## src/rtl/icache_refill.sv

```systemverilog
// Instruction-cache miss refill engine: fetches one 32-bit word as four
// little-endian byte beats from backing memory and hands it to the cache.
module icache_refill #(
    parameter int TIMEOUT_CYCLES = 255
) (
    input  logic        CLK,
    input  logic        RST_N,
    input  logic        cache_miss,
    input  logic [19:0] miss_addr,
    output logic        fetch,
    output logic [31:0] write_data,
    output logic        busy,
    output logic        err,
    output logic        mem_req,
    output logic [19:0] mem_addr,
    input  logic        mem_ack,
    input  logic [7:0]  mem_rdata
);

    localparam int TW = (TIMEOUT_CYCLES > 1) ? $clog2(TIMEOUT_CYCLES) : 1;
    localparam logic [TW-1:0] TLIM = TW'((TIMEOUT_CYCLES > 0) ? TIMEOUT_CYCLES - 1 : 0);

    typedef enum logic [1:0] {IDLE, REQ, RESP, HOLD} state_t;

    state_t        state, state_n;
    logic [1:0]    beat, beat_n;
    logic [TW-1:0] tcnt, tcnt_n;
    logic          fetch_n, err_n, busy_n, mem_req_n;
    logic [19:0]   mem_addr_n;
    logic [31:0]   wdata_n;
    logic          timeout_hit;

    assign timeout_hit = (TIMEOUT_CYCLES != 0) && (tcnt == TLIM);

    always_ff @(posedge CLK or negedge RST_N) begin
        if (!RST_N) begin
            state      <= IDLE;
            beat       <= 2'd0;
            tcnt       <= '0;
            fetch      <= 1'b0;
            err        <= 1'b0;
            busy       <= 1'b0;
            mem_req    <= 1'b0;
            mem_addr   <= 20'd0;
            write_data <= 32'd0;
        end else begin
            state      <= state_n;
            beat       <= beat_n;
            tcnt       <= tcnt_n;
            fetch      <= fetch_n;
            err        <= err_n;
            busy       <= busy_n;
            mem_req    <= mem_req_n;
            mem_addr   <= mem_addr_n;
            write_data <= wdata_n;
        end
    end

    // mem_addr[19:2] doubles as the latched miss address for the whole refill.
    always_comb begin
        state_n    = state;
        beat_n     = beat;
        tcnt_n     = tcnt;
        fetch_n    = 1'b0;
        err_n      = 1'b0;
        busy_n     = busy;
        mem_req_n  = mem_req;
        mem_addr_n = mem_addr;
        wdata_n    = write_data;
        case (state)
            IDLE: begin
                if (cache_miss) begin
                    beat_n     = 2'd0;
                    tcnt_n     = '0;
                    mem_addr_n = {miss_addr[19:2], 2'b00};
                    mem_req_n  = 1'b1;
                    busy_n     = 1'b1;
                    state_n    = REQ;
                end
            end
            REQ: begin
                if (mem_req && mem_ack) begin
                    wdata_n[{beat, 3'b000} +: 8] = mem_rdata;
                    tcnt_n = '0;
                    if (beat == 2'd3) begin
                        mem_req_n = 1'b0;
                        fetch_n   = 1'b1;
                        state_n   = RESP;
                    end else begin
                        beat_n          = beat + 2'd1;
                        mem_addr_n[1:0] = beat + 2'd1;
                    end
                end else if (timeout_hit) begin
                    tcnt_n    = '0;
                    mem_req_n = 1'b0;
                    wdata_n   = 32'd0;
                    fetch_n   = 1'b1;
                    err_n     = 1'b1;
                    state_n   = RESP;
                end else begin
                    tcnt_n = tcnt + 1'b1;
                end
            end
            RESP: begin
                state_n = HOLD;
            end
            // Cooldown: the stale cache_miss level is ignored here.
            HOLD: begin
                busy_n  = 1'b0;
                state_n = IDLE;
            end
            default: state_n = IDLE;
        endcase
    end

endmodule

```

## config.mk

```make
export PLATFORM = asap7
export DESIGN_NAME = icache_refill
export DESIGN_NICKNAME = d
export VERILOG_FILES = /design/src/rtl/icache_refill.sv
export SDC_FILE = /design/constraint.sdc
export NUM_CORES = 1
export LEC_CHECK = 0
export BUFFER_PORTS_ARGS = -buffer_cell BUFx2_ASAP7_75t_R
export CAP_MARGIN = 25
export CORE_ASPECT_RATIO = 0.8
export CORE_UTILIZATION = 41
export CORNER = TC
export CTS_BUF_LIST = BUFx16f_ASAP7_75t_R
export DETAILED_ROUTE_END_ITERATION = 8
export GPL_TIMING_DRIVEN = 0
export PLACE_DENSITY_LB_ADDON = 0.05
export SYNTH_ARGS = -nofsm -noshare
export SYNTH_HDL_FRONTEND = slang
export SYNTH_SLANG_ARGS = --single-unit
```

## constraint.sdc

```tcl
# times in ps, capacitances in fF
create_clock -name CLK -period 320 [get_ports CLK]
set_input_delay 64 -clock CLK [delete_from_list [all_inputs] [get_ports CLK]]
set_output_delay 64 -clock CLK [all_outputs]
set_load 2 [all_outputs]
```

==> PnR_summary.wiki, run 1 <==
{| class="wikitable"
! Metric !! Value
|-
| Critical path peak fanout || 10
|-
| Resize count post-CTS || 0
|-
| Required time worst endpoint || 346 ps
|-
| Synthesized-area fraction occupied by ao, oa, aoi and oai cells || 22.5%
|-
| Width of the chip || 14.7 µm
|-
| Routability Congestion || 0.530
|-
| Dominant cell type by area after synthesis || DFFASRHQNx1_ASAP7_75t_R
|-
| Total routing resource utilization after global routing || 7.86%
|-
| Cell Area, Synth || 52.9 µm²
|-
| Number of storage elements in the synthesis netlist || 66
|-
| I/O Buffers || 85
|-
| Unrepaired setup endpoints after global routing || false
|-
| Cell with the most instances after synthesis || INVx1_ASAP7_75t_R
|-
| Yosys Warn Count || 1
|-
| Worst setup path startpoint || tcnt[1]
|-
| Global-route wire length before repair || around 1800 µm
|-
| Main combinational cell family by area after synthesis || compound AO/OA/AOI/OAI gates
|-
| Gate Count Post-Synth || 379
|-
| Setup Total Neg Slack || 0 ps
|-
| Layout overhead on the synthesized area || 28.2%
|-
| Clock tree skew after final layout || 7.66 ps
|-
| Deepest level of the CTS H-tree || 3
|-
| Synth async-reset ratio || 100%
|-
| Cts hold-fix bufs || 0
|-
| Clock insertion delay at the later pin of the skew report || 51 ps
|-
| Max Buffers Root-to-Sink || 2
|-
| Number of sinks handled by clock tree synthesis || 66
|-
| Critical register-to-register path endpoint || write_data[5]
|-
| Placed insts || approximately 600
|-
| Fraction of power spent switching nets || 36.4%
|-
| Placed wire-length estimate after detailed placement || 817 µm
|-
| Final Hold Fails || 0
|-
| Adder and majority cell fraction of the synthesized area || 0%
|-
| Worst setup path class || flop to flop
|-
| CTS Buf Count || 9
|-
| Leftover overflow at the end of global routing || 0
|-
| Max VDD drop || 5400 µV
|-
| Sequential power share || between 30% and 40%
|-
| WP data arrival || 295 ps
|-
| Max stage delay cell, worst path || DFFASRHQNx1_ASAP7_75t_R
|-
| Post-CTS Setup Repair Bufs || 0
|-
| Largest stage delay, worst path || between 80 and 90 ps
|-
| Area share of and/or/nand/nor cells after synthesis || 19.3%
|-
| Top Ports || 88
|-
| Number of failing setup endpoints in the final timing report || 0
|-
| Number of global-route vias before repair || about 3700
|-
| Num rows || 37
|-
| Sequential cell area fraction in the yosys report || 47.3%
|-
| Share of total power in the clock network || 21.4%
|-
| Max Clk Rate || 3710 MHz
|-
| Commonest cells in the netlist || INVx1_ASAP7_75t_R, DFFASRHQNx1_ASAP7_75t_R, AO21x1_ASAP7_75t_R
|-
| Final instance count without filler cells || 618
|-
| Fraction of layout instances using a drive strength above 1 || roughly a third
|-
| Portion of total power attributed to combinational logic || 47.3%
|-
| Vias per cell || 6.33
|-
| Crit start category || flop
|-
| Final core utilization || 53.7%
|-
| Routed via count || 3912
|-
| Initial Utilization || 41.9%
|-
| Cell area power density || 20300 nW/µm²
|-
| Xor and xnor fraction of the mapped netlist area || 0.303%
|-
| Area of the die || 179 µm²
|-
| Net Switching || about 0.5 mW
|-
| Standby leakage power || 53.3 nW
|-
| CTS clock-pin slew for the worst setup and hold paths || 10 ps
|-
| Area of the core region || 126 µm²
|-
| Post-Route WL || about 1100 µm
|-
| Ant. Diodes || 0
|-
| Area contributors post-synth || DFFASRHQNx1_ASAP7_75t_R, AO21x1_ASAP7_75t_R, OA22x2_ASAP7_75t_R
|-
| Mean routed wirelength per cell || 1.82 µm
|-
| Largest net degree at the start of global routing || 67
|-
| Worst-case headroom to the max-slew limit || 73.3%
|-
| Final period demand of the worst path || approximately 270 ps
|-
| Cells on worst reg2reg path || 6
|-
| M2 Routed Length || between 400 and 500 µm
|-
| CTS tree || done
|-
| Worst reg-to-reg setup slack || 51 ps
|-
| Fin crit share || 84.2%
|-
| Antenna viol nets, final || 0
|-
| Length of routed M4 wiring || 116 µm
|-
| Unique cell type count in the Yosys netlist || 36
|-
| Commonest register cell after synthesis || DFFASRHQNx1_ASAP7_75t_R
|-
| Length of the first detailed-routing pass in iterations || 4
|-
| Post-route DRC || 0
|-
| Cell-internal power || 0.875 mW
|-
| Result of the run || finished clean
|-
| Clk root buf || BUFx16f_ASAP7_75t_R
|-
| Violation count after the first detailed-routing iteration || 90
|-
| Avg Cell Area, Syn || 0.139 µm²
|-
| Sum of M3 wire segment lengths after detailed routing || 485 µm
|-
| Transition time of the tightest slew-check pin || 85.4 ps
|-
| Setup crit end || write_data[5]
|-
| Number of pins with negative max-slew slack in the final report || 0
|-
| Max Cap Viol || 0
|-
| Critical path depth in cells || 6
|-
| Cell-by-cell trace of the critical path || NOR2x1 > AND5x1 > AND2x2 > BUFx6f > BUFx12f > OAI21x1
|-
| Sort of element at the end of the critical path || flop
|-
| Reg2Reg Launch Point || tcnt[1]
|-
| Bufs and invs on worst path || 2
|-
| Die height || 12.2 µm
|-
| # fillers || 713
|-
| Kind of cell adding the most delay to the critical path || simple AND/OR/NAND/NOR gates
|-
| Total Nets Final || 574
|-
| Share of the synthesized area in the top cell type || a little under half
|-
| Class of the worst hold path || primary input to async pin
|}
## registers in the layout, indices dropped and copies added, names as in the netlist
signal	flops
mem_req	1
mem_addr	18
tcnt	8
beat	2
err	1
state	2
write_data	32
busy	1
fetch	1
## metrics by stage
stage               worst slack (ps)  cell area, µm²  hold WS [ps]  power (mW)
finish                          50.6            67.8          27.7        1.38
global route                    44.8            67.8          27.7        1.43
CTS                             54.7            67.2          54.0        1.39
detailed placement              39.4            64.1          69.6        1.08
global placement                42.5            64.1          69.5        1.08
floorplan                       77.9            55.7          42.8       0.926
## worst register-to-register path, stage delays in order, from the launching register on
cell	delay, ps
DFFASRHQNx1_ASAP7_75t_R	81
NOR2x1_ASAP7_75t_R	31
AND5x1_ASAP7_75t_R	41
AND2x2_ASAP7_75t_R	28
BUFx6f_ASAP7_75t_R	22
BUFx12f_ASAP7_75t_R	24
OAI21x1_ASAP7_75t_R	17
## power by group through the flow
stage / clock network, mW / logic [mW] / registers, mW
2_1_floorplan: 0 / 0.500 / 0.427
3_3_place_gp: 0 / 0.647 / 0.433
3_5_place_dp: 0 / 0.650 / 0.435
4_1_cts: 0.301 / 0.653 / 0.431
5_1_grt: 0.309 / 0.687 / 0.437
6_report: 0.295 / 0.650 / 0.430
## layout make-up
type | instances | area, µm² | area share (%)
clock buffer | 9 | 2.89 | 4.26
tap | 74 | 2.16 | 3.18
multi-input combinational | 217 | 22.3 | 32.9
timing repair buffer | 87 | 6.84 | 10.1
sequential | 66 | 25.0 | 36.9
buffer | 19 | 2.11 | 3.12
tie | 66 | 2.89 | 4.26
inverter | 76 | 3.40 | 5.01
clock inverter | 4 | 0.204 | 0.301
## worst min path at each step
| stage | slack [ps] | cells past startpoint | startpoint | to |
|---|---|---|---|---|
| finish | 28 | 1 | RST_N | mem_addr[11] |
| CTS | 54 | 3 | miss_addr[4] | mem_addr[4] |
| global route | 28 | 1 | RST_N | mem_addr[11] |
| floorplan | 43 | 0 | RST_N | beat[0] |
| global placement | 70 | 2 | mem_addr[2] | mem_addr[2] |
| detailed placement | 70 | 2 | mem_addr[8] | mem_addr[8] |
## layer usage
metal / part of all wire, % / GRT usage [%]
M5: 5.2 / 3.14
M4: 10 / 3.44
M3: 43 / 13.3
M6: 0 / 0
M7: 0 / 0
M2: 41 / 19.4
## logic make-up after synthesis
family                 after synthesis
AO/OA/AOI/OAI                      107
XOR/XNOR                             1
buffers and inverters               95
flip-flops                          66
other                                1
AND/OR/NAND/NOR                    109
## cell usage in the layout, fill, tap and decap left out, drive strengths merged, types with 16 or more instances in the layout
cell / n
BUF: 115
DFFASRHQN: 66
AO21: 48
INV: 80
NOR2: 16
TIEHI: 66
OAI21: 25
NAND2: 22
OA22: 24
AND2: 34
Note: power is estimated with default switching activity, not from simulation.
==> inputs of run 2 (changes only) <==
==> constraint.sdc (replaced) <==
# times in ps, capacitances in fF
create_clock -name CLK -period 220 [get_ports CLK]
set_input_delay 44 -clock CLK [delete_from_list [all_inputs] [get_ports CLK]]
set_output_delay 44 -clock CLK [all_outputs]
set_load 2 [all_outputs]
==> run 2 against run 1 <==
The flow now finishes with violations (setup timing). First-iteration DRC count up 51%. Die area stayed put. Sequential power up 45%. Combinational power grew 65%. Maximum frequency increased by 12%. Final cell count up 5.8%. Non-clock buffer count is 35 higher. Clock power up 49%. Setup slack worse by 71 ps. Clock-buffer cell count did not move. Utilization grew 4.3 points. Global-route usage increased by 0.59 points. Largest power group unchanged. Highest routed layer unchanged.
==> PnR_summary.wiki, run 2 (synthesized netlist as in run 1, its figures left out) <==
{| class="wikitable"
! Metric !! Value
|-
| Result of the run || complete, but fails checks
|-
| Violations in the final reports || setup timing
|-
| Length of the first detailed-routing pass in iterations || 2 (-2)
|-
| Post-Place Cell Area || 64.5 µm² (+0.64%)
|-
| Global routing usage on M2 || 19.6% (+0.24 points)
|-
| Area of the die || 179 µm² (unchanged)
|-
| Clk root buf || BUFx16f_ASAP7_75t_R
|-
| Fraction of power spent switching nets || 36.2% (-0.20 points)
|-
| Global routing M4 resource utilization || 3.79% (+0.36 points)
|-
| Mean routed wirelength per cell || 1.85 µm (+1.9%)
|-
| Total routing resource utilization after global routing || 8.44% (+0.59 points)
|-
| Max Buffers Root-to-Sink || 2 (unchanged)
|-
| Transition time of the tightest slew-check pin || 110 ps (+25.0 ps)
|-
| Antenna viol nets, final || 0 (unchanged)
|-
| Biggest registers after layout || write_data (32), mem_addr (18), tcnt (8)
|-
| Number of sinks handled by clock tree synthesis || 66 (unchanged)
|-
| Number of global-route vias before repair || 3905 (+4.9%)
|-
| Sequential power share || 29.2% (-2.1 points)
|-
| CTS tree || done
|-
| Design area || 73.2 µm² (+7.9%)
|-
| Total Nets Final || 609 (+6.1%)
|-
| GRT M3 Usage || 15.5% (+2.2 points)
|-
| Reg2Reg Launch Point || tcnt[2]
|-
| Max stage delay cell, worst path || DFFASRHQNx1_ASAP7_75t_R
|-
| I/O Buffers || 85 (unchanged)
|-
| Ant. Diodes || 0 (unchanged)
|-
| Class of the worst hold path || primary input to async pin
|-
| Number of flip-flops in the largest register || 32 (unchanged)
|-
| Number of failing setup endpoints in the final timing report || 50 (+50)
|-
| Net Switching || 0.770 mW (+54%)
|-
| Routed via count || 4116 (+5.2%)
|-
| Required time worst endpoint || 259 ps (-86 ps)
|-
| Largest net degree at the start of global routing || 67 (unchanged)
|-
| Global-route wire length before repair || 1900 µm (+6.9%)
|-
| Final period demand of the worst path || 240 ps (-29.5 ps)
|-
| Number of pins with negative max-slew slack in the final report || 0 (unchanged)
|-
| Dpl ws || -37.9 ps (-77.3 ps)
|-
| Post-route DRC || 0 (unchanged)
|-
| Violation count after the first detailed-routing iteration || 136 (+51%)
|-
| Kind of cell adding the most delay to the critical path || simple AND/OR/NAND/NOR gates
|-
| Worst reg-to-reg setup slack || -20 ps (-71 ps)
|-
| Share of total power in the clock network || 20.6% (-0.8 points)
|-
| Max Cap Viol || 0 (unchanged)
|-
| CTS Buf Count || 9 (unchanged)
|-
| Most frequent standard cell in the layout excluding fill and tap cells || BUFx2_ASAP7_75t_R
|-
| Cell-by-cell trace of the critical path || OR4x1 > OR2x4 > OR5x1 > AND4x1
|-
| Post-route setup slack || -19.9 ps (-70.5 ps)
|-
| Critical path peak fanout || 6 (-4)
|-
| Width of the chip || 14.7 µm (unchanged)
|-
| Crit start category || flop
|-
| Final Hold Fails || 0 (unchanged)
|-
| Max Clk Rate || 4170 MHz (+12%)
|-
| Unrepaired setup endpoints after global routing || true
|-
| Cts hold-fix bufs || 0 (unchanged)
|-
| Worst setup path class || flop to flop
|-
| Largest stage delay, worst path || 77 ps (-4 ps)
|-
| Worst-case headroom to the max-slew limit || 65.5% (-7.8 points)
|-
| Num rows || 37 (unchanged)
|-
| Fin crit share || 109% (+25 points)
|-
| Commonest non-fill, non-tap cells in the layout || BUFx2_ASAP7_75t_R, INVx1_ASAP7_75t_R, DFFASRHQNx1_ASAP7_75t_R, TIEHIx1_ASAP7_75t_R, AO21x1_ASAP7_75t_R
|-
| Standby leakage power || 65.0 nW (+22%)
|-
| Vias per cell || 6.29 (-0.58%)
|-
| Cell area power density || 29100 nW/µm² (+43%)
|-
| Placed wire-length estimate after detailed placement || 829 µm (+1.5%)
|-
| Initial Utilization || 41.9% (unchanged)
|-
| Largest reg by FF count || write_data
|-
| Area used by multi-input combinational logic || 23.0 µm² (+3.3%)
|-
| FF+latch area || 25.0 µm² (unchanged)
|-
| CTS clock-pin slew for the worst setup and hold paths || 10 ps (about the same)
|-
| Layer carrying the most global-route usage || M2
|-
| WP data arrival || 279 ps (-16 ps)
|-
| Routability Congestion || 0.539 (+1.7%)
|-
| Area of the core region || 126 µm² (unchanged)
|-
| Critical register-to-register path endpoint || tcnt[7]
|-
| Cells on worst reg2reg path || 4 (-2)
|-
| Clock insertion delay at the later pin of the skew report || 48 ps (-3 ps)
|-
| Layout overhead on the synthesized area || 38.4%
|-
| Die height || 12.2 µm (unchanged)
|-
| Bufs and invs on worst path || 0 (-2)
|-
| Fraction of layout instances using a drive strength above 1 || 40.7% (+6.1 points)
|-
| Portion of total power attributed to combinational logic || 50.1% (+2.8 points)
|-
| Final core utilization || 58.0% (+4.3 points)
|-
| Cell-internal power || 1.36 mW (+55%)
|-
| Clock tree skew after final layout || 3.34 ps (-4.32 ps)
|-
| Max VDD drop || 6670 µV (+24%)
|-
| Leftover overflow at the end of global routing || 0 (unchanged)
|-
| Deepest level of the CTS H-tree || 3 (unchanged)
|-
| Post-Route WL || 1210 µm (+7.8%)
|-
| Top Ports || 88 (unchanged)
|-
| # fillers || 743 (+4.2%)
|-
| Sort of element at the end of the critical path || flop
|}
run 2: cell types whose count changed in the layout (fill, tap and decap cells not counted), moves of 3 or more:
| cell | previous run | this run |
|---|---|---|
| BUFx3_ASAP7_75t_R | 4 | 29 |
| BUFx6f_ASAP7_75t_R | 2 | 14 |
| BUFx2_ASAP7_75t_R | 94 | 86 |
| AND2x2_ASAP7_75t_R | 33 | 27 |
| AND2x4_ASAP7_75t_R | 1 | 7 |
| BUFx12f_ASAP7_75t_R | 2 | 5 |
| OR4x1_ASAP7_75t_R | 8 | 5 |
| OR4x2_ASAP7_75t_R | 1 | 4 |
run 2: repair_timing:
action | 4_1_cts | 5_1_grt
setup buffers | 29 | 2
resized for setup | 29 | 19
pin swaps | 39 | 14
gates cloned | 3 | 3
endpoints found under the setup margin | 64 | 63
run 2: power groups by stage:
stage | clock network (mW) | logic (mW) | registers (mW)
floorplan | 0 | 0.732 | 0.621
global placement | 0 | 0.946 | 0.631
detailed placement | 0 | 0.952 | 0.634
CTS | 0.446 | 1.05 | 0.622
global route | 0.459 | 1.12 | 0.630
finish | 0.439 | 1.07 | 0.623
run 2: final cells by class:
class	instances	area share, %
sequential	66	34.2
multi-input combinational	217	31.5
timing repair buffer	123	15.0
inverter	76	4.68
clock buffer	9	3.95
tie	66	3.95
buffer	18	3.37
tap	74	2.95
clock inverter	5	0.418
run 2: layer usage:
| layer | share of wire, % | wire, µm |
|---|---|---|
| M2 | 40 | 487 |
| M3 | 44 | 538 |
| M4 | 10 | 125 |
| M5 | 4.9 | 59 |
| M6 | 0 | 0 |
| M7 | 0 | 0 |
run 2: worst max path at each step:
stage / from / end / slack, ps / depth (start not counted)
finish: tcnt[2] / tcnt[7] / -20 / 4
global route: tcnt[1] / tcnt[5] / -23 / 4
CTS: tcnt[2] / tcnt[7] / -18 / 4
detailed placement: tcnt[1] / write_data[10] / -38 / 6
global placement: tcnt[1] / write_data[10] / -35 / 6
floorplan: state[0] / write_data[29] / -17 / 5
run 2: worst register-to-register path: stages, from the launching register on:
cell and delay (ps):
DFFASRHQNx1_ASAP7_75t_R 77, OR4x1_ASAP7_75t_R 52, OR2x4_ASAP7_75t_R 37, OR5x1_ASAP7_75t_R 46, AND4x1_ASAP7_75t_R 20
run 2: stage by stage:
step / TNS, ps / std cells / total power, mW / hold WS [ps]
3_5_place_dp: -1680 / 603 / 1.59 / 69.5
5_1_grt: -553 / 654 / 2.21 / 11.4
2_1_floorplan: -415 / 444 / 1.35 / 22.8
4_1_cts: -229 / 649 / 2.11 / 33.0
3_3_place_gp: -1601 / 603 / 1.58 / 69.5
6_report: -247 / 654 / 2.13 / 11.4
